Note: the PDK is modified. The flow below ran on IHP SG13G2 with a modified .lib file, in which the cells' delays, pin capacitances and power were randomly rescaled. The results are therefore not those of the original IHP SG13G2. The other PDK files (.lef, .gds, wire RC) are unchanged.

$ cat config.mk
export PLATFORM = ihp-sg13g2
export DESIGN_NAME = lane_clk_en_gen
export DESIGN_NICKNAME = d
export VERILOG_FILES = /design/src/rtl/lane_clk_en_gen.sv
export SDC_FILE = /design/constraint.sdc
export NUM_CORES = 1
export LEC_CHECK = 0
export BUFFER_PORTS_ARGS = -buffer_cell sg13g2_buf_2
export CORE_MARGIN = 24
export CORE_UTILIZATION = 60
export CTS_BUF_LIST = sg13g2_buf_2
export CTS_CLUSTER_SIZE = 5
export DETAILED_ROUTE_END_ITERATION = 8
export LIB_FILES = /design/modified/sg13g2_stdcell_typ_1p20V_25C.lib
export PLACE_DENSITY = 0.88
export SYNTH_ARGS = -nofsm -noshare
export SYNTH_HDL_FRONTEND = slang
export SYNTH_SLANG_ARGS = --single-unit
$ cat constraint.sdc
create_clock -name local_clk -period 3 [get_ports local_clk]
set_input_delay 0.15 -clock local_clk [delete_from_list [all_inputs] [get_ports local_clk]]
set_output_delay 0.15 -clock local_clk [all_outputs]
set_load 0.005 [all_outputs]
$ cat src/rtl/lane_clk_en_gen.sv
// lane_clk_en_gen: multi-channel phase-accumulator clock-enable generator with a
// downstream reset sequencer. Each channel adds its increment every enabled
// cycle; the registered carry is a one-cycle strobe at f_clk * inc / 2^ACC_W.
// rst_out_n/ready release after RST_HOLD strobes of channel RST_CH.
// Optional feature macro: STROBE_CNT_EN adds a 16-bit strobe counter per channel
// on output strobe_cnt.
module lane_clk_en_gen #(
    parameter int          NUM_CH   = 4,
    parameter int          ACC_W    = 16,
    parameter logic [31:0] INIT_INC = 32'h2000,
    parameter int          RST_CH   = 0,
    parameter int          RST_HOLD = 3
) (
    input  logic                    local_clk,
    input  logic                    rst,
    input  logic                    enable,
    input  logic [NUM_CH-1:0]       ch_en,
    input  logic                    inc_wr,
    input  logic [$clog2(NUM_CH):0] inc_sel,
    input  logic [ACC_W-1:0]        inc_data,
    output logic                    inc_ack,
    output logic                    inc_err,
    output logic [NUM_CH-1:0]       strobe,
    output logic                    rst_out_n,
    output logic                    ready
`ifdef STROBE_CNT_EN
    ,
    output logic [NUM_CH*16-1:0]    strobe_cnt
`endif
);

    localparam int SEL_W = $clog2(NUM_CH) + 1;
    localparam logic [SEL_W-1:0] NUM_CH_SEL = SEL_W'(NUM_CH);
    localparam logic [7:0]       HOLD_LAST  = 8'(RST_HOLD - 1);

    typedef enum logic [1:0] {
        ST_HOLD,
        ST_COUNT,
        ST_RUN
    } state_t;

    state_t     state_reg, state_next;
    logic [7:0] hold_cnt_reg, hold_cnt_next;
    logic       ack_reg, err_reg;
    logic       sel_bad;

    assign sel_bad = (inc_sel >= NUM_CH_SEL);

    genvar gi;
    generate
        for (gi = 0; gi < NUM_CH; gi++) begin : g_ch
            logic [ACC_W-1:0] acc_reg;
            logic [ACC_W-1:0] inc_reg;
            logic             strobe_reg;
            logic [ACC_W:0]   sum;
            logic             run;
            logic             wr_hit;

            assign sum    = {1'b0, acc_reg} + {1'b0, inc_reg};
            assign run    = enable && ch_en[gi];
            assign wr_hit = inc_wr && (inc_sel == SEL_W'(gi));
            assign strobe[gi] = strobe_reg;

            // Accumulate when running; the add in the write cycle still uses the old increment.
            always_ff @(posedge local_clk) begin
                if (!rst) begin
                    acc_reg    <= '0;
                    inc_reg    <= INIT_INC[ACC_W-1:0];
                    strobe_reg <= 1'b0;
                end else begin
                    if (run) begin
                        acc_reg    <= sum[ACC_W-1:0];
                        strobe_reg <= sum[ACC_W];
                    end else begin
                        strobe_reg <= 1'b0;
                    end
                    if (wr_hit) begin
                        inc_reg <= inc_data;
                    end
                end
            end

`ifdef STROBE_CNT_EN
            logic [15:0] scnt_reg;

            // Count issued strobes; wraps naturally at 16 bits.
            always_ff @(posedge local_clk) begin
                if (!rst) begin
                    scnt_reg <= '0;
                end else if (run && sum[ACC_W]) begin
                    scnt_reg <= scnt_reg + 16'd1;
                end
            end

            assign strobe_cnt[gi*16 +: 16] = scnt_reg;
`endif
        end
    endgenerate

    // Write acknowledge and range error, one cycle after the request.
    always_ff @(posedge local_clk) begin
        if (!rst) begin
            ack_reg <= 1'b0;
            err_reg <= 1'b0;
        end else begin
            ack_reg <= inc_wr;
            err_reg <= inc_wr && sel_bad;
        end
    end

    assign inc_ack = ack_reg;
    assign inc_err = err_reg;

    // Reset sequencer state register.
    always_ff @(posedge local_clk) begin
        if (!rst) begin
            state_reg    <= ST_HOLD;
            hold_cnt_reg <= '0;
        end else begin
            state_reg    <= state_next;
            hold_cnt_reg <= hold_cnt_next;
        end
    end

    // Reset sequencer next state: count visible strobes of RST_CH only while it runs.
    always_comb begin
        state_next    = state_reg;
        hold_cnt_next = hold_cnt_reg;
        case (state_reg)
            ST_HOLD: begin
                state_next = ST_COUNT;
            end
            ST_COUNT: begin
                if (strobe[RST_CH] && enable && ch_en[RST_CH]) begin
                    hold_cnt_next = hold_cnt_reg + 8'd1;
                    if (hold_cnt_reg == HOLD_LAST) begin
                        state_next = ST_RUN;
                    end
                end
            end
            ST_RUN: begin
                state_next = ST_RUN;
            end
            default: begin
                state_next = ST_HOLD;
            end
        endcase
    end

    assign rst_out_n = (state_reg == ST_RUN);
    assign ready     = (state_reg == ST_RUN);

endmodule
$ cat ihp-sg13g2_excerpts/config.mk
# From ihp-sg13g2/config.mk (excerpt)
# A value set with ?= is a default, which the design's own settings replace.
export DONT_USE_CELLS += \
sg13g2_lgcp_1 \
sg13g2_sighold \
sg13g2_slgcp_1 \
sg13g2_dfrbp_2
export CORE_MARGIN ?= 17.5
export PLACE_DENSITY ?= 0.65
export MIN_ROUTING_LAYER    ?= Metal2
export MAX_ROUTING_LAYER    ?= Metal5
$ cat ihp-sg13g2_excerpts/tech.lef
# From ihp-sg13g2/lef/sg13g2_tech.lef (excerpt)
LAYER Metal1
  TYPE ROUTING ;
  DIRECTION HORIZONTAL ;
  PITCH 0.42 ;
  WIDTH 0.16 ;
END Metal1
LAYER Metal2
  TYPE ROUTING ;
  DIRECTION VERTICAL ;
  PITCH 0.48 ;
  WIDTH 0.20 ;
END Metal2
LAYER Metal3
  TYPE ROUTING ;
  DIRECTION HORIZONTAL ;
  PITCH 0.42 ;
  WIDTH 0.20 ;
END Metal3
LAYER Metal4
  TYPE ROUTING ;
  DIRECTION VERTICAL ;
  PITCH 0.48 ;
  WIDTH 0.20 ;
END Metal4
LAYER Metal5
  TYPE ROUTING ;
  DIRECTION HORIZONTAL ;
  PITCH 0.42 ;
  WIDTH 0.20 ;
END Metal5
# From ihp-sg13g2/lef/sg13g2_stdcell.lef (excerpt)
SITE CoreSite
  CLASS CORE ;
  SIZE 0.48 BY 3.78 ;
END CoreSite
$ cat ihp-sg13g2_excerpts/setRC.tcl
# From ihp-sg13g2/setRC.tcl (excerpt)
# kohm/um and pF/um, for estimates until the routed wires are extracted.
set_layer_rc -layer Metal2 -resistance 2.53519E-03 -capacitance 1.69121E-04
set_layer_rc -layer Metal3 -resistance 1.54329E-03 -capacitance 1.82832E-04
set_layer_rc -layer Metal4 -resistance 6.31424E-04 -capacitance 1.66454E-04
set_layer_rc -layer Metal5 -resistance 6.84051E-04 -capacitance 8.57431E-05
set_wire_rc -signal -resistance 2.07259E-03 -capacitance 1.73072E-04
set_wire_rc -clock -resistance 2.48603E-03 -capacitance 1.44812E-04
$ cat ihp-sg13g2_excerpts/modified/cells.lib
/* modified .lib: these are not the original PDK's values */
/* Excerpt of the modified library that the flow read. It holds, for a selection of cell families,
   the type with the most instances after synthesis of run 1. Some cells of the worst setup path
   after synthesis of run 1 are included. Delay tables are given for some arcs of that path, cut to
   the rows and columns near its slews and loads. Where several tables fit an arc's edges, the
   slowest sets its delay; tables that set no delay on this path are left out. Further tables are
   examples, with their first few index points only. Other cells, attributes and tables are omitted.
   */
/* /design/modified/sg13g2_stdcell_typ_1p20V_25C.lib (modified) */
library (sg13g2_stdcell_typ_1p20V_25C) {
  delay_model : table_lookup;
  capacitive_load_unit (1,pf);
  leakage_power_unit : "1pW";
  time_unit : "1ns";
  voltage_unit : "1V";
  nom_voltage : 1.2;
  power_lut_template (POWER_7x7ds1) {
    variable_1 : input_transition_time;
    variable_2 : total_output_net_capacitance;
  }
  lu_table_template (TIMING_DELAY_7x7ds1) {
    variable_1 : input_net_transition;
    variable_2 : total_output_net_capacitance;
  }
  power_lut_template (passive_POWER_7x1ds1) {
    variable_1 : input_transition_time;
  }
  cell (sg13g2_a21oi_1) {
    area : 9.072;
    cell_leakage_power : 84.713;
    pin (Y) {
      direction : "output";
      function : "!((A1*A2)+B1)";
      max_capacitance : 0.3;
    }
    pin (A1) {
      direction : "input";
      capacitance : 0.00334545;
      rise_capacitance : 0.00331437;
      fall_capacitance : 0.00337653;
    }
    pin (A2) {
      direction : "input";
      capacitance : 0.00338493;
      rise_capacitance : 0.00343636;
      fall_capacitance : 0.00333351;
    }
    pin (B1) {
      direction : "input";
      capacitance : 0.0031949;
      rise_capacitance : 0.00327317;
      fall_capacitance : 0.00311665;
    }
  }
  cell (sg13g2_a221oi_1) {
    area : 14.5152;
    pin (Y) {
      direction : "output";
      function : "!((A1*A2)+(B1*B2)+C1)";
      max_capacitance : 0.3;
      timing () {
        related_pin : "A1";
        timing_sense : negative_unate;
        timing_type : combinational;
        when : "(A2 * B1 * !B2 * !C1)";
        cell_rise (TIMING_DELAY_7x7ds1) {
          index_1 ("0.0966, 0.174, 0.3294");
          index_2 ("0.001, 0.0234");
          values ( \
            "0.127029, 0.317532", \
            "0.145522, 0.339108", \
            "0.172075, 0.377835" \
          );
        }
      }
    }
    pin (A1) {
      direction : "input";
      capacitance : 0.00329287;
      rise_capacitance : 0.00326479;
      fall_capacitance : 0.00332095;
    }
    pin (A2) {
      direction : "input";
      capacitance : 0.00333274;
      rise_capacitance : 0.00338634;
      fall_capacitance : 0.00327915;
    }
    pin (B1) {
      direction : "input";
      capacitance : 0.00324623;
      rise_capacitance : 0.00323699;
      fall_capacitance : 0.00325546;
    }
    pin (B2) {
      direction : "input";
      capacitance : 0.00335285;
      rise_capacitance : 0.00342463;
      fall_capacitance : 0.00328109;
    }
    pin (C1) {
      direction : "input";
      capacitance : 0.00317005;
      rise_capacitance : 0.00325604;
      fall_capacitance : 0.00308406;
    }
  }
  cell (sg13g2_and2_1) {
    area : 9.072;
    cell_leakage_power : 78.4377;
    pin (X) {
      direction : "output";
      function : "(A*B)";
      max_capacitance : 0.3;
      timing () {
        related_pin : "A";
        timing_sense : positive_unate;
        timing_type : combinational;
        cell_rise (TIMING_DELAY_7x7ds1) {
          index_1 ("0.0186, 0.0966");
          index_2 ("0.001, 0.0234, 0.039");
          values ( \
            "0.0974573, 0.198571, 0.262814", \
            "0.144776, 0.24732, 0.311452" \
          );
        }
      }
    }
    pin (A) {
      direction : "input";
      capacitance : 0.0029748;
      rise_capacitance : 0.00297691;
      fall_capacitance : 0.00297267;
    }
    pin (B) {
      direction : "input";
      capacitance : 0.00296726;
      rise_capacitance : 0.00302971;
      fall_capacitance : 0.00290481;
    }
  }
  cell (sg13g2_buf_1) {
    area : 7.2576;
    cell_leakage_power : 132.38;
    pin (X) {
      direction : "output";
      function : "A";
      max_capacitance : 0.3;
    }
    pin (A) {
      direction : "input";
      capacitance : 0.00239919;
      rise_capacitance : 0.00243029;
      fall_capacitance : 0.00236809;
    }
  }
  cell (sg13g2_buf_2) {
    area : 9.072;
    pin (X) {
      direction : "output";
      function : "A";
      max_capacitance : 0.6;
      timing () {
        related_pin : "A";
        timing_sense : positive_unate;
        timing_type : combinational;
        cell_rise (TIMING_DELAY_7x7ds1) {
          index_1 ("0.0186, 0.0966, 0.174");
          index_2 ("0.001, 0.0468, 0.078");
          values ( \
            "0.0543863, 0.122416, 0.164868", \
            "0.0907031, 0.159781, 0.202187", \
            "0.114201, 0.184716, 0.227187" \
          );
        }
      }
    }
    pin (A) {
      direction : "input";
      capacitance : 0.00277642;
      rise_capacitance : 0.00282278;
      fall_capacitance : 0.00273005;
    }
  }
  cell (sg13g2_dfrbpq_1) {
    area : 48.9888;
    cell_leakage_power : 449.254;
    pin (Q) {
      direction : "output";
      function : "IQ";
      max_capacitance : 0.3;
      timing () {
        related_pin : "CLK";
        timing_sense : non_unate;
        timing_type : rising_edge;
        cell_rise (TIMING_DELAY_7x7ds1) {
          index_1 ("0.0186, 0.0966");
          index_2 ("0.001, 0.0234");
          values ( \
            "0.254789, 0.361136", \
            "0.316029, 0.423314" \
          );
        }
      }
    }
    pin (CLK) {
      direction : "input";
      capacitance : 0.00326822;
      rise_capacitance : 0.00350383;
      fall_capacitance : 0.00299334;
      internal_power () {
        rise_power (passive_POWER_7x1ds1) {
          index_1 ("0.0186, 0.0966, 0.174");
          values ( \
            "0.00762229, 0.00735574, 0.00737396" \
          );
        }
      }
    }
    pin (D) {
      direction : "input";
      capacitance : 0.00167515;
      rise_capacitance : 0.00166325;
      fall_capacitance : 0.00168707;
    }
    pin (RESET_B) {
      direction : "input";
      capacitance : 0.00600226;
      rise_capacitance : 0.00601398;
      fall_capacitance : 0.00599249;
    }
    ff (IQ,IQN) {
      clear : "RESET_B'";
      clocked_on : "CLK";
      next_state : "D";
    }
  }
  cell (sg13g2_inv_1) {
    area : 5.4432;
    cell_leakage_power : 69.9336;
    pin (Y) {
      direction : "output";
      function : "!(A)";
      max_capacitance : 0.3;
      timing () {
        related_pin : "A";
        timing_sense : negative_unate;
        timing_type : combinational;
        cell_rise (TIMING_DELAY_7x7ds1) {
          index_1 ("0.0186, 0.0966");
          index_2 ("0.001, 0.0234, 0.039");
          values ( \
            "0.0287906, 0.118856, 0.179392", \
            "0.0557668, 0.178331, 0.241279" \
          );
        }
      }
    }
    pin (A) {
      direction : "input";
      capacitance : 0.00246601;
      rise_capacitance : 0.00251051;
      fall_capacitance : 0.00242151;
    }
  }
  cell (sg13g2_mux2_1) {
    area : 18.144;
    cell_leakage_power : 305.46;
    pin (X) {
      direction : "output";
      function : "(!S*A0)+(S*A1)";
      max_capacitance : 0.3;
      timing () {
        related_pin : "A0";
        timing_sense : positive_unate;
        timing_type : combinational;
        cell_rise (TIMING_DELAY_7x7ds1) {
          index_1 ("0.0186, 0.0966");
          index_2 ("0.001, 0.0234, 0.039");
          values ( \
            "0.108867, 0.206182, 0.267351", \
            "0.157805, 0.255578, 0.31688" \
          );
        }
      }
    }
    pin (A0) {
      direction : "input";
      capacitance : 0.00275274;
      rise_capacitance : 0.00279478;
      fall_capacitance : 0.0027107;
    }
    pin (A1) {
      direction : "input";
      capacitance : 0.00285576;
      rise_capacitance : 0.00289763;
      fall_capacitance : 0.0028139;
    }
    pin (S) {
      direction : "input";
      capacitance : 0.00499981;
      rise_capacitance : 0.00504562;
      fall_capacitance : 0.00495399;
    }
  }
  cell (sg13g2_nand2_1) {
    area : 7.2576;
    cell_leakage_power : 51.1847;
    pin (Y) {
      direction : "output";
      function : "!(A*B)";
      max_capacitance : 0.3;
    }
    pin (A) {
      direction : "input";
      capacitance : 0.00308795;
      rise_capacitance : 0.00313257;
      fall_capacitance : 0.00304332;
    }
    pin (B) {
      direction : "input";
      capacitance : 0.00318659;
      rise_capacitance : 0.00331275;
      fall_capacitance : 0.00306041;
    }
  }
  cell (sg13g2_nand4_1) {
    area : 10.8864;
    pin (Y) {
      direction : "output";
      function : "!(A*B*C*D)";
      max_capacitance : 0.3;
      timing () {
        related_pin : "D";
        timing_sense : negative_unate;
        timing_type : combinational;
        cell_fall (TIMING_DELAY_7x7ds1) {
          index_1 ("0.0186, 0.0966");
          index_2 ("0.001, 0.0234, 0.039");
          values ( \
            "0.0929111, 0.292197, 0.429452", \
            "0.121849, 0.324783, 0.462442" \
          );
        }
      }
    }
    pin (A) {
      direction : "input";
      capacitance : 0.003072;
      rise_capacitance : 0.00310564;
      fall_capacitance : 0.00303835;
    }
    pin (B) {
      direction : "input";
      capacitance : 0.00322106;
      rise_capacitance : 0.00332447;
      fall_capacitance : 0.00311765;
    }
    pin (C) {
      direction : "input";
      capacitance : 0.0032411;
      rise_capacitance : 0.00335811;
      fall_capacitance : 0.0031241;
    }
    pin (D) {
      direction : "input";
      capacitance : 0.00320929;
      rise_capacitance : 0.00333976;
      fall_capacitance : 0.00307884;
    }
  }
  cell (sg13g2_nor2_1) {
    area : 7.2576;
    cell_leakage_power : 47.2664;
    pin (Y) {
      direction : "output";
      function : "!(A+B)";
      max_capacitance : 0.3;
      timing () {
        related_pin : "B";
        timing_sense : negative_unate;
        timing_type : combinational;
        cell_fall (TIMING_DELAY_7x7ds1) {
          index_1 ("0.0186, 0.0966, 0.174");
          index_2 ("0.001, 0.0234");
          values ( \
            "0.0254489, 0.0855391", \
            "0.0501079, 0.138946", \
            "0.0632706, 0.178822" \
          );
        }
      }
      internal_power () {
        related_pin : "B";
        rise_power (POWER_7x7ds1) {
          index_1 ("0.0186, 0.0966");
          index_2 ("0.001, 0.0234");
          values ( \
            "0.00152439, 0.00180951", \
            "0.00146746, 0.00163666" \
          );
        }
      }
    }
    pin (A) {
      direction : "input";
      capacitance : 0.00319271;
      rise_capacitance : 0.00316279;
      fall_capacitance : 0.00322264;
    }
    pin (B) {
      direction : "input";
      capacitance : 0.00306501;
      rise_capacitance : 0.00314241;
      fall_capacitance : 0.00298761;
    }
  }
  cell (sg13g2_o21ai_1) {
    area : 9.072;
    cell_leakage_power : 121.574;
    pin (Y) {
      direction : "output";
      function : "!((A1+A2)*B1)";
      max_capacitance : 0.3;
      timing () {
        related_pin : "A1";
        timing_sense : negative_unate;
        timing_type : combinational;
        cell_fall (TIMING_DELAY_7x7ds1) {
          index_1 ("0.174, 0.3294");
          index_2 ("0.001, 0.0234");
          values ( \
            "0.128537, 0.295006", \
            "0.159402, 0.364005" \
          );
        }
      }
    }
    pin (A1) {
      direction : "input";
      capacitance : 0.00333783;
      rise_capacitance : 0.00342954;
      fall_capacitance : 0.00324613;
    }
    pin (A2) {
      direction : "input";
      capacitance : 0.00330719;
      rise_capacitance : 0.00349226;
      fall_capacitance : 0.00312212;
    }
    pin (B1) {
      direction : "input";
      capacitance : 0.00317753;
      rise_capacitance : 0.00326662;
      fall_capacitance : 0.00308844;
    }
  }
  cell (sg13g2_or3_1) {
    area : 12.7008;
    cell_leakage_power : 76.8115;
    pin (X) {
      direction : "output";
      function : "(A+B+C)";
      max_capacitance : 0.3;
    }
    pin (A) {
      direction : "input";
      capacitance : 0.0031909;
      rise_capacitance : 0.00320392;
      fall_capacitance : 0.0031779;
    }
    pin (B) {
      direction : "input";
      capacitance : 0.00310898;
      rise_capacitance : 0.00315419;
      fall_capacitance : 0.00306378;
    }
    pin (C) {
      direction : "input";
      capacitance : 0.00295579;
      rise_capacitance : 0.00307425;
      fall_capacitance : 0.00283734;
    }
  }
  cell (sg13g2_or4_1) {
    area : 14.5152;
    pin (X) {
      direction : "output";
      function : "(A+B+C+D)";
      max_capacitance : 0.3;
      timing () {
        related_pin : "B";
        timing_sense : positive_unate;
        timing_type : combinational;
        cell_fall (TIMING_DELAY_7x7ds1) {
          index_1 ("0.0186, 0.0966");
          index_2 ("0.001, 0.0234, 0.039");
          values ( \
            "0.253855, 0.375561, 0.433293", \
            "0.290991, 0.412917, 0.470903" \
          );
        }
      }
    }
    pin (A) {
      direction : "input";
      capacitance : 0.00318306;
      rise_capacitance : 0.00319925;
      fall_capacitance : 0.00316686;
    }
    pin (B) {
      direction : "input";
      capacitance : 0.00307149;
      rise_capacitance : 0.00311467;
      fall_capacitance : 0.00302833;
    }
    pin (C) {
      direction : "input";
      capacitance : 0.0030312;
      rise_capacitance : 0.00309391;
      fall_capacitance : 0.00296851;
    }
    pin (D) {
      direction : "input";
      capacitance : 0.00293022;
      rise_capacitance : 0.00305848;
      fall_capacitance : 0.00280195;
    }
  }
  cell (sg13g2_tiehi) {
    area : 7.2576;
    cell_leakage_power : 42.3883;
    pin (L_HI) {
      direction : "output";
      function : "1";
    }
  }
  cell (sg13g2_xnor2_1) {
    area : 14.5152;
    cell_leakage_power : 109.07;
    pin (Y) {
      direction : "output";
      function : "!(A^B)";
      max_capacitance : 0.3;
      timing () {
        related_pin : "B";
        timing_sense : positive_unate;
        timing_type : combinational;
        when : "A";
        cell_fall (TIMING_DELAY_7x7ds1) {
          index_1 ("0.0966, 0.174");
          index_2 ("0.001, 0.0234, 0.039");
          values ( \
            "0.159056, 0.30236, 0.400038", \
            "0.190864, 0.335939, 0.433584" \
          );
        }
      }
      internal_power () {
        related_pin : "B";
        rise_power (POWER_7x7ds1) {
          index_1 ("0.0186, 0.0966, 0.174");
          index_2 ("0.001, 0.0234, 0.039");
          values ( \
            "0.00532962, 0.00530747, 0.00518656", \
            "0.0051037, 0.00520933, 0.00518366", \
            "0.00510744, 0.00521867, 0.00518183" \
          );
        }
      }
    }
    pin (A) {
      direction : "input";
      capacitance : 0.00573423;
      rise_capacitance : 0.00576808;
      fall_capacitance : 0.00570037;
    }
    pin (B) {
      direction : "input";
      capacitance : 0.00519008;
      rise_capacitance : 0.0052118;
      fall_capacitance : 0.00516835;
    }
  }
}
The following results are with the modified .lib, not the original.
Word level (Yosys, flattened, before mapping)
Index checks and enable logic that the tools add are counted.
{ "classes": {"n_eq_ne": 8, "reduce_logical": 19, "n_mux": 3, "n_div": 0, "n_bitwise": 0, "shift": 0, "magnitude_cmp": 1, "addsub": 5, "n_mul": 0} }
{ "ops": {"columns": ["operator", "count"], "rows": [
  ["$add A16 B16 Y17", 4],
  ["$reduce_and A2 Y1", 6],
  ["$logic_and A1 B1 Y1", 11],
  ["$add A8 B1 Y8 const B", 1],
  ["$eq A8 B2 Y1 const B", 1],
  ["$eq A3 B2 Y1 const B", 2],
  ["$pmux W2 S3", 1],
  ["$mux W2", 2],
  ["$ne A2 B2 Y1 const B", 2],
  ["$eq A3 B1 Y1 const B", 1],
  ["$ge A3 B3 Y1 const B", 1],
  ["$logic_not A3 Y1", 1],
  ["$eq A2 B1 Y1 const B", 1],
  ["$eq A2 B2 Y1 const B", 1],
  ["$logic_not A2 Y1", 1]
]} }
{ "totals": {"memories": 0, "output_inout_bits": 8, "mem_bits_ro": 0, "in_bits": 27, "elab_cells": 52, "latch_bits": 0, "mem_bits_rw": 0, "reg_bits": 144} }

Longest topological paths before layout
Gate-level depths: netlist of run 1.
{ "depth": {"word_depth": 4, "mapped_depth": 14} }

Worst setup path before layout of run 1
OpenSTA, ideal clock, no wires.
{ "synth_path": {"kind": "reg-to-reg", "start": "reg g_ch[2].inc_reg[2]", "end": "reg g_ch[2].acc_reg[15]", "stages_incl_launch_ff": 14, "arrival_time_ps": 2144, "period_less_slack_ps": 2348, "required_time_ps": 2796, "slack_ps": 652, "path_buffers": 1, "path_cell_list": "dfrbpq_1 nor2_1 nor3_1 o21ai_1 a221oi_1 a21o_1 a22oi_1 or4_1 nand4_1 buf_2 or2_1 nand4_1 xnor2_1 nor2_1"} }
{ "synth_between": {"elab_chain_cells": 1} }
{ "synth_rtl": {"columns": ["item", "line", "source"], "rows": [
  ["from (decl)", "53", "logic [ACC_W-1:0] inc_reg;"],
  ["from (signal assigned)", "68", "inc_reg <= INIT_INC[ACC_W-1:0];"],
  ["from (signal assigned)", "78", "inc_reg <= inc_data;"],
  ["$add A16 B16 Y17", "59", "assign sum = {1'b0, acc_reg} + {1'b0, inc_reg};"],
  ["to (signal assigned)", "72", "acc_reg <= sum[ACC_W-1:0];"],
  ["to (decl)", "52", "logic [ACC_W-1:0] acc_reg;"]
]} }
Every way passes these cells.
A chain may end at the register's enable or synchronous reset.

Worst setup path in the final report of run 1
{ "layout_path": {"start": "reg g_ch[2].inc_reg[2]", "end": "reg g_ch[2].acc_reg[14]"} }
The elaborated chain is that of the path after synthesis.

The excerpt's cells in the synthesized netlist of run 1
{ "synth_cell_usage": {"columns": ["lib_cell", "count", "total_area_um2"], "rows": [
  ["nor2_1", 175, 1270.1],
  ["dfrbpq_1", 144, 7054.4],
  ["nand2_1", 103, 747.5],
  ["xnor2_1", 86, 1248.3],
  ["a21oi_1", 86, 780.2],
  ["buf_1", 71, 515.3],
  ["o21ai_1", 67, 607.8],
  ["and2_1", 43, 390.1],
  ["inv_1", 23, 125.2],
  ["or3_1", 17, 215.9],
  ["mux2_1", 16, 290.3],
  ["a221oi_1", 14, 203.2],
  ["nand4_1", 9, 98.0],
  ["or4_1", 3, 43.5],
  ["buf_2", 1, 9.1],
  ["tiehi", 1, 7.3],
  ["other types (14)", 184, 1982.7],
  ["total", 1043, 15588.9]
]} }

Cell delays on the worst setup path before layout of run 1
OpenSTA, ideal clock, no wires.
{ "synth_launch": {"kind": "reg-to-reg", "launch_clock_arrival_ns": 0.0000} }
{ "synth_path_arcs": {"columns": ["lib_cell", "pins", "edge_in_out", "in_slew_ns", "output_load_pF", "arc_delay_ns"], "rows": [
  ["dfrbpq_1", "CLK->Q", "rise->rise", 0.0000, 0.0191, 0.3260],
  ["nor2_1", "B->Y", "rise->fall", 0.1412, 0.0032, 0.0680],
  ["nor3_1", "A->Y", "fall->rise", 0.0465, 0.0099, 0.1920],
  ["o21ai_1", "A1->Y", "rise->fall", 0.1927, 0.0118, 0.2147],
  ["a221oi_1", "A1->Y", "fall->rise", 0.1505, 0.0126, 0.2393],
  ["a21o_1", "B1->X", "rise->rise", 0.2116, 0.0068, 0.1259],
  ["a22oi_1", "A1->Y", "rise->fall", 0.0446, 0.0030, 0.0601],
  ["or4_1", "B->X", "fall->fall", 0.0462, 0.0031, 0.2783],
  ["nand4_1", "D->Y", "fall->rise", 0.0593, 0.0028, 0.0643],
  ["buf_2", "A->X", "rise->rise", 0.0554, 0.0155, 0.0933],
  ["or2_1", "A->X", "rise->rise", 0.0431, 0.0033, 0.1049],
  ["nand4_1", "D->Y", "rise->fall", 0.0357, 0.0052, 0.1365],
  ["xnor2_1", "B->Y", "fall->fall", 0.1104, 0.0030, 0.1775],
  ["nor2_1", "B->Y", "fall->rise", 0.0685, 0.0017, 0.0629]
]} }
{ "synth_capture": {"arrival_time_ns": 2.1437, "required_time_ns": 2.7956, "slack_ns": 0.6518} }

The following results are with the modified .lib, not the original.
==> impl_metrics.py, run 1 <==
metrics = {
    "cts": {
        "htreeDepth": 5,
        "cts_root_buffer": "buf_2",
        "cts_buffers": 49,
        "clk_pin_slew_ps": 70,
        "clock_latency_ps": 440,
        "cts_sinks": 144,
        "clockBufferDepth": 3,
        "cts_tree": "done",
    },
    "sta": {
        "slew_headroom_pct": 80.97,
        "finalCriticalPeriod_ps": 2766,
        "drv_fanout": 1,
        "tightest_slew_ps": 477.1,
        "setup_ws_ps": 234.0,
        "finalSetupViolations": 0,
        "fmax_ghz": 0.3615,
        "drv_slew": 0,
        "rsz0062_at_grt": "false",
        "final_hold_viol_count": 0,
        "skew_ps": 22.01,
        "period_share_pct": 92.20,
        "fin_tns_setup_ps": 0,
    },
    "critical_path": {
        "cpLargestDelayFamily": "simple AND/OR/NAND/NOR gates",
        "crit_path_start_kind": "register",
        "slowest_delay_ps": 380,
        "timing_worst_setup_path_type": "reg2reg",
        "endpoint_kind": "register",
        "crit_fanout": 7,
        "slowest_stage": "dfrbpq_1",
        "cp_num_buf_inv": 0,
        "worstPathCellList": "nor2_1 -> nor3_2 -> o21ai_1 -> a221oi_1 -> a21oi_2 -> nor3_1 -> nor4_1 -> nand4_1 -> o21ai_1 -> a21oi_1 -> xnor2_1 -> nor2_1",
        "cp_data_arrival_time_ps": 3020,
        "required_ps": 3250,
    },
    "final_layout": {
        "diodes": 0,
        "final_cells": 1286,
        "area_delta_synth_final_pct": 13.51,
        "drive_above_1_share_pct": 8.165,
        "fin_nets": 1299,
    },
    "floorplanning": {
        "dieArea_um2": 43760,
        "core_um2": 24920,
        "die_y_um": 209.2,
        "taps": 0,
        "initial_utilization_pct": 62.56,
        "die_x_um": 209.2,
        "fp-row-count": 41,
        "ios": 35,
    },
    "global_route": {
        "grt_pass1_wl_mm": 44.50,
        "globalRouteOverflowTotal": 0,
        "track_usage_pct": 8.408,
        "grt_max_degree": 17,
        "antenna_found_initial": 0,
        "grt_pass1_vias": 7049,
    },
    "routing": {
        "metal2Wirelength_mm": 15.33,
        "wire_per_inst_um": 21.43,
        "drc": 0,
        "routed-wl-metal4_mm": 1.304,
        "drtPass1Iterations": 4,
        "drt_iter0_markers": 484,
        "wl_metal3_mm": 10.93,
        "vias": 7258,
        "antenna_left": 0,
        "drt_wl_total_mm": 27.56,
        "via_per_inst": 5.644,
    },
    "pwr": {
        "ir_drop_mv": 3.081,
        "leakagePower_uw": 0.4096,
        "power_density_nw_per_um2": 162.3,
        "power_uw": 2873,
    },
    "logic_synthesis": {
        "netlist.area_leader.share_pct": 45.25,
        "yosys-top-cells-count": "nor2_1, dfrbpq_1, nand2_1, a21oi_1, xnor2_1",
        "synth-warning-count": 1,
        "synth_most_common_cell": "nor2_1",
        "synth_cell_types": 30,
        "synth.largest_area_cell": "dfrbpq_1",
        "ys_seq_area_share_pct": 45.25,
        "synth_area_um2": 15590,
        "syn_inst": 1043,
        "synth_seq_cells": 144,
        "synthFlopType": "dfrbpq_1",
        "netlist_top_cells_area": "dfrbpq_1, nor2_1, xnor2_1",
        "postSynthAreaPerCell_um2": 14.95,
    },
    "status": {
        "violations": "fanout limit",
        "outcome": "finished with violations",
    },
    "place": {
        "placed_cells_incl_taps": 1201,
        "io_buffers": 34,
        "dpl.hpwl_mm": 20.40,
        "gp_congestion": 0.4869,
        "post-place-ws_ps": 301.1,
    },
    "hold_path": {
        "hp-class": "in2reg",
    },
    "job": {
        "cap_violations": 0,
    },
}
routing by layer:
layer   part of all wire (%)  track usage, %
Metal2                    56           22.51
Metal3                    40           12.17
Metal4                   4.7         0.06882
Metal5                     0               0
stage by stage:
step	utilization [%]	hold slack, ps	instance area, um2
floorplan	-	267.4	16630
global placement	67.33	381.2	16780
detailed placement	67.33	375.2	16780
CTS	70.94	56.71	17680
global route	71.01	58.40	17700
finish	71.01	82.00	17700
cells in the final DEF, fill, tap and decap left out, types with 3 or more instances in the layout:
master	instances
nor2_1	175
tiehi	144
dfrbpq_1	143
nand2_1	103
buf_2	99
a21oi_1	86
xnor2_1	86
o21ai_1	67
buf_1	55
and2_1	43
nand2b_1	38
xor2_1	33
nand3_1	28
inv_1	23
dlygate4sd3_1	19
nor3_1	18
or3_1	17
or2_1	16
mux2_1	16
a221oi_1	14
a22oi_1	12
a21o_1	12
nand4_1	9
nor2b_1	7
nor4_1	6
and3_1	4
nand3b_1	4
or4_1	3
kinds of logic (layout without fill, tap and decap cells):
kind of cell / after synthesis / in the layout / synth area share, %
other cells: 1 / 144 / 0.04656
mux: 16 / 16 / 1.862
buf+inv: 96 / 196 / 4.318
simple gates: 474 / 474 / 25.23
xor+xnor: 119 / 119 / 11.08
compound gates: 193 / 193 / 12.21
flops: 144 / 144 / 45.25
worst register-to-register path, delay by kind of cell, from the launching register on:
family / cells / stage delay, ps
flops: 1 / 380
compound gates: 5 / 1020
simple gates: 6 / 1030
xor+xnor: 1 / 160
cell type report:
class,count,area [um2]
multi-input combinational,802,7862
fill,1147,7225
sequential,144,7056
tie,144,1045
timing repair buffer,108,1018
clock buffer,65,589.7
inverter,23,125.2
power by group:
group	total [uW]	switching (uW)	internal [uW]
registers	1830	25.0	1800
clock network	859	541	318
logic	188	125	63.1
total	2870	691	2180
timing repair:
item                                    in CTS  in global routing
endpoints found under the hold margin       49                  0
setup buffers                                0                  1
hold buffers                                19                  0
resized for setup                            0                  2
endpoints found under the setup margin       0                  3
final timing paths:
check | depth (start not counted) | from | endpoint | slack (ps)
setup / recovery | 12 | g_ch[2].inc_reg[2] | g_ch[2].acc_reg[14] | 230
hold / removal | 4 | inc_sel[1] | g_ch[1].inc_reg[13] | 80
setup reg to reg | 12 | g_ch[2].inc_reg[2] | g_ch[2].acc_reg[14] | 230
hold reg to reg | 2 | g_ch[0].inc_reg[6] | g_ch[0].inc_reg[6] | 520
Power figures use the tool's default switching activity.
==> inputs of run 2 (changes only) <==
- SKIP_CTS_REPAIR_TIMING: not set -> 1
- clock period: 3 -> 2.99 ns (I/O delays scaled with it)
The following results are with the modified .lib, not the original.
==> impl_metrics.py, run 2 (synthesis gave the netlist of run 1 again) <==
metrics = {
    "cts": {
        "clk_pin_slew_ps": 60,
        "cts_root_buffer": "buf_2",
        "cts_tree": "done",
        "htreeDepth": 5,
        "clockBufferDepth": 3,
        "cts_sinks": 144,
        "cts_buffers": 49,
        "clock_latency_ps": 440,
    },
    "sta": {
        "finalCriticalPeriod_ps": 2767,
        "drv_slew": 0,
        "finalSetupViolations": 0,
        "fmax_ghz": 0.3614,
        "rsz0062_at_grt": "false",
        "final_hold_viol_count": 0,
        "fin_tns_setup_ps": 0,
        "tightest_slew_ps": 496.0,
        "slew_headroom_pct": 80.22,
        "drv_fanout": 1,
        "skew_ps": 29.88,
        "period_share_pct": 92.55,
    },
    "floorplanning": {
        "taps": 0,
        "initial_utilization_pct": 62.56,
        "dieArea_um2": 43760,
        "fp-row-count": 41,
        "ios": 35,
        "die_y_um": 209.2,
        "core_um2": 24920,
        "die_x_um": 209.2,
    },
    "place": {
        "dpl.hpwl_mm": 20.51,
        "gp_congestion": 0.4847,
        "dpl_cell_area_um2": 16770,
        "placed_cells_incl_taps": 1200,
        "io_buffers": 34,
    },
    "global_route": {
        "grt_pass1_vias": 7047,
        "globalRouteOverflowTotal": 0,
        "track_usage_pct": 8.313,
        "grt_max_degree": 17,
        "antenna_found_initial": 0,
        "grt_pass1_wl_mm": 44.09,
    },
    "critical_path": {
        "timing_worst_setup_path_type": "reg2reg",
        "required_ps": 3220,
        "path_common_cell": "o21ai_1",
        "slowest_stage": "dfrbpq_1",
        "endpoint": "g_ch[3].acc_reg[15]",
        "r2r_cells": 12,
        "crit_path_start_kind": "register",
        "slowest_delay_ps": 440,
        "cp_num_buf_inv": 0,
        "cpLargestDelayFamily": "compound AO/OA/AOI/OAI gates",
        "endpoint_kind": "register",
        "r2r_slack_ps": 220,
        "cp.depth": 12,
        "crit_start": "g_ch[3].inc_reg[2]",
        "worstPathCellList": "nor2_2 -> or3_1 -> o21ai_1 -> a221oi_1 -> o21ai_1 -> nand3_1 -> o21ai_1 -> nand3_1 -> o21ai_1 -> xnor2_1 -> or3_1 -> a21oi_1",
        "reg2reg_from": "g_ch[3].inc_reg[2]",
        "r2r-end": "g_ch[3].acc_reg[15]",
        "crit_fanout": 6,
        "cp_data_arrival_time_ps": 3000,
    },
    "hold_path": {
        "hp-class": "in2reg",
    },
    "pwr": {
        "ir_drop_mv": 2.523,
        "power_density_nw_per_um2": 162.7,
        "pwr-share-clk_pct": 29.7,
        "leakagePower_uw": 0.4053,
        "power_switching_uw": 687.6,
        "intPower_uw": 2189,
        "pwr-share-comb_pct": 6.6,
        "pwr-share-seq_pct": 63.7,
        "swShare_pct": 23.90,
    },
    "final_layout": {
        "final_common_cell": "nor2_1",
        "drive_above_1_share_pct": 8.016,
        "fin_nets": 1298,
        "final_util_pct": 70.94,
        "final_cells": 1285,
        "area_delta_synth_final_pct": 13.41,
        "diodes": 0,
        "final_cell_mix": "nor2_1, dfrbpq_1, tiehi, nand2_1, buf_2",
        "fin_area_um2": 17680,
    },
    "status": {
        "outcome": "finished with violations",
        "violations": "fanout limit",
    },
    "routing": {
        "vias": 7320,
        "drt_iter0_markers": 475,
        "drt_wl_total_mm": 27.92,
        "antenna_left": 0,
        "via_per_inst": 5.696,
        "wire_per_inst_um": 21.73,
        "drc": 0,
        "drtPass1Iterations": 4,
    },
    "job": {
        "cap_violations": 0,
    },
}
[run 2: per-layer routing]
| metal | track usage (%) | vias up | wire, um |
|---|---|---|---|
| Metal2 | 22.04 | 3221 | 15420 |
| Metal3 | 11.98 | 220 | 11050 |
| Metal4 | 0.3539 | 2 | 1426 |
| Metal1 | - | 3877 | - |
| Metal5 | 0 | - | 19 |
[run 2: worst reg2reg max path: stages, from the launching register on]
cell	delay, ps
dfrbpq_1	440
nor2_2	90
or3_1	260
o21ai_1	120
a221oi_1	190
o21ai_1	250
nand3_1	190
o21ai_1	110
nand3_1	160
o21ai_1	240
xnor2_1	200
or3_1	230
a21oi_1	80
[run 2: worst min path at each step]
stage | startpoint | end | slack (ps) | cells past startpoint
CTS | ch_en[3] | g_ch[3].strobe_reg | -100 | 3
floorplan | ch_en[3] | g_ch[3].strobe_reg | 270 | 2
detailed placement | ch_en[3] | g_ch[3].strobe_reg | 370 | 3
finish | inc_sel[1] | g_ch[1].inc_reg[13] | 130 | 4
global placement | ch_en[3] | g_ch[3].strobe_reg | 380 | 3
global route | inc_sel[1] | g_ch[1].inc_reg[13] | 70 | 4
[run 2: power groups by stage]
stage	clock network (uW)	registers [uW]	logic (uW)
global placement	0	1860	167
CTS	859	1830	173
detailed placement	0	1860	171
finish	854	1830	190
global route	951	1830	212
floorplan	0	1850	123
[run 2: metrics by stage]
step / worst slack, ps / power, uW / hold slack (ps)
after floorplan: 641.9 / 1976 / 266.9
after global placement: 456.3 / 2029 / 378.5
after detailed placement: 295.9 / 2035 / 368.7
after CTS: 261.2 / 2863 / -98.28
after global routing: 8.043 / 2994 / 66.06
final: 222.7 / 2877 / 134.4
[run 2: cell type report]
class / instances / area (um2)
multi-input cells: 802 / 7855
fillers: 1182 / 7241
flip-flops and latches: 144 / 7054
tie cells: 144 / 1045
repair buffers: 107 / 1011
clock buffers: 65 / 589.7
inverters: 23 / 125.2
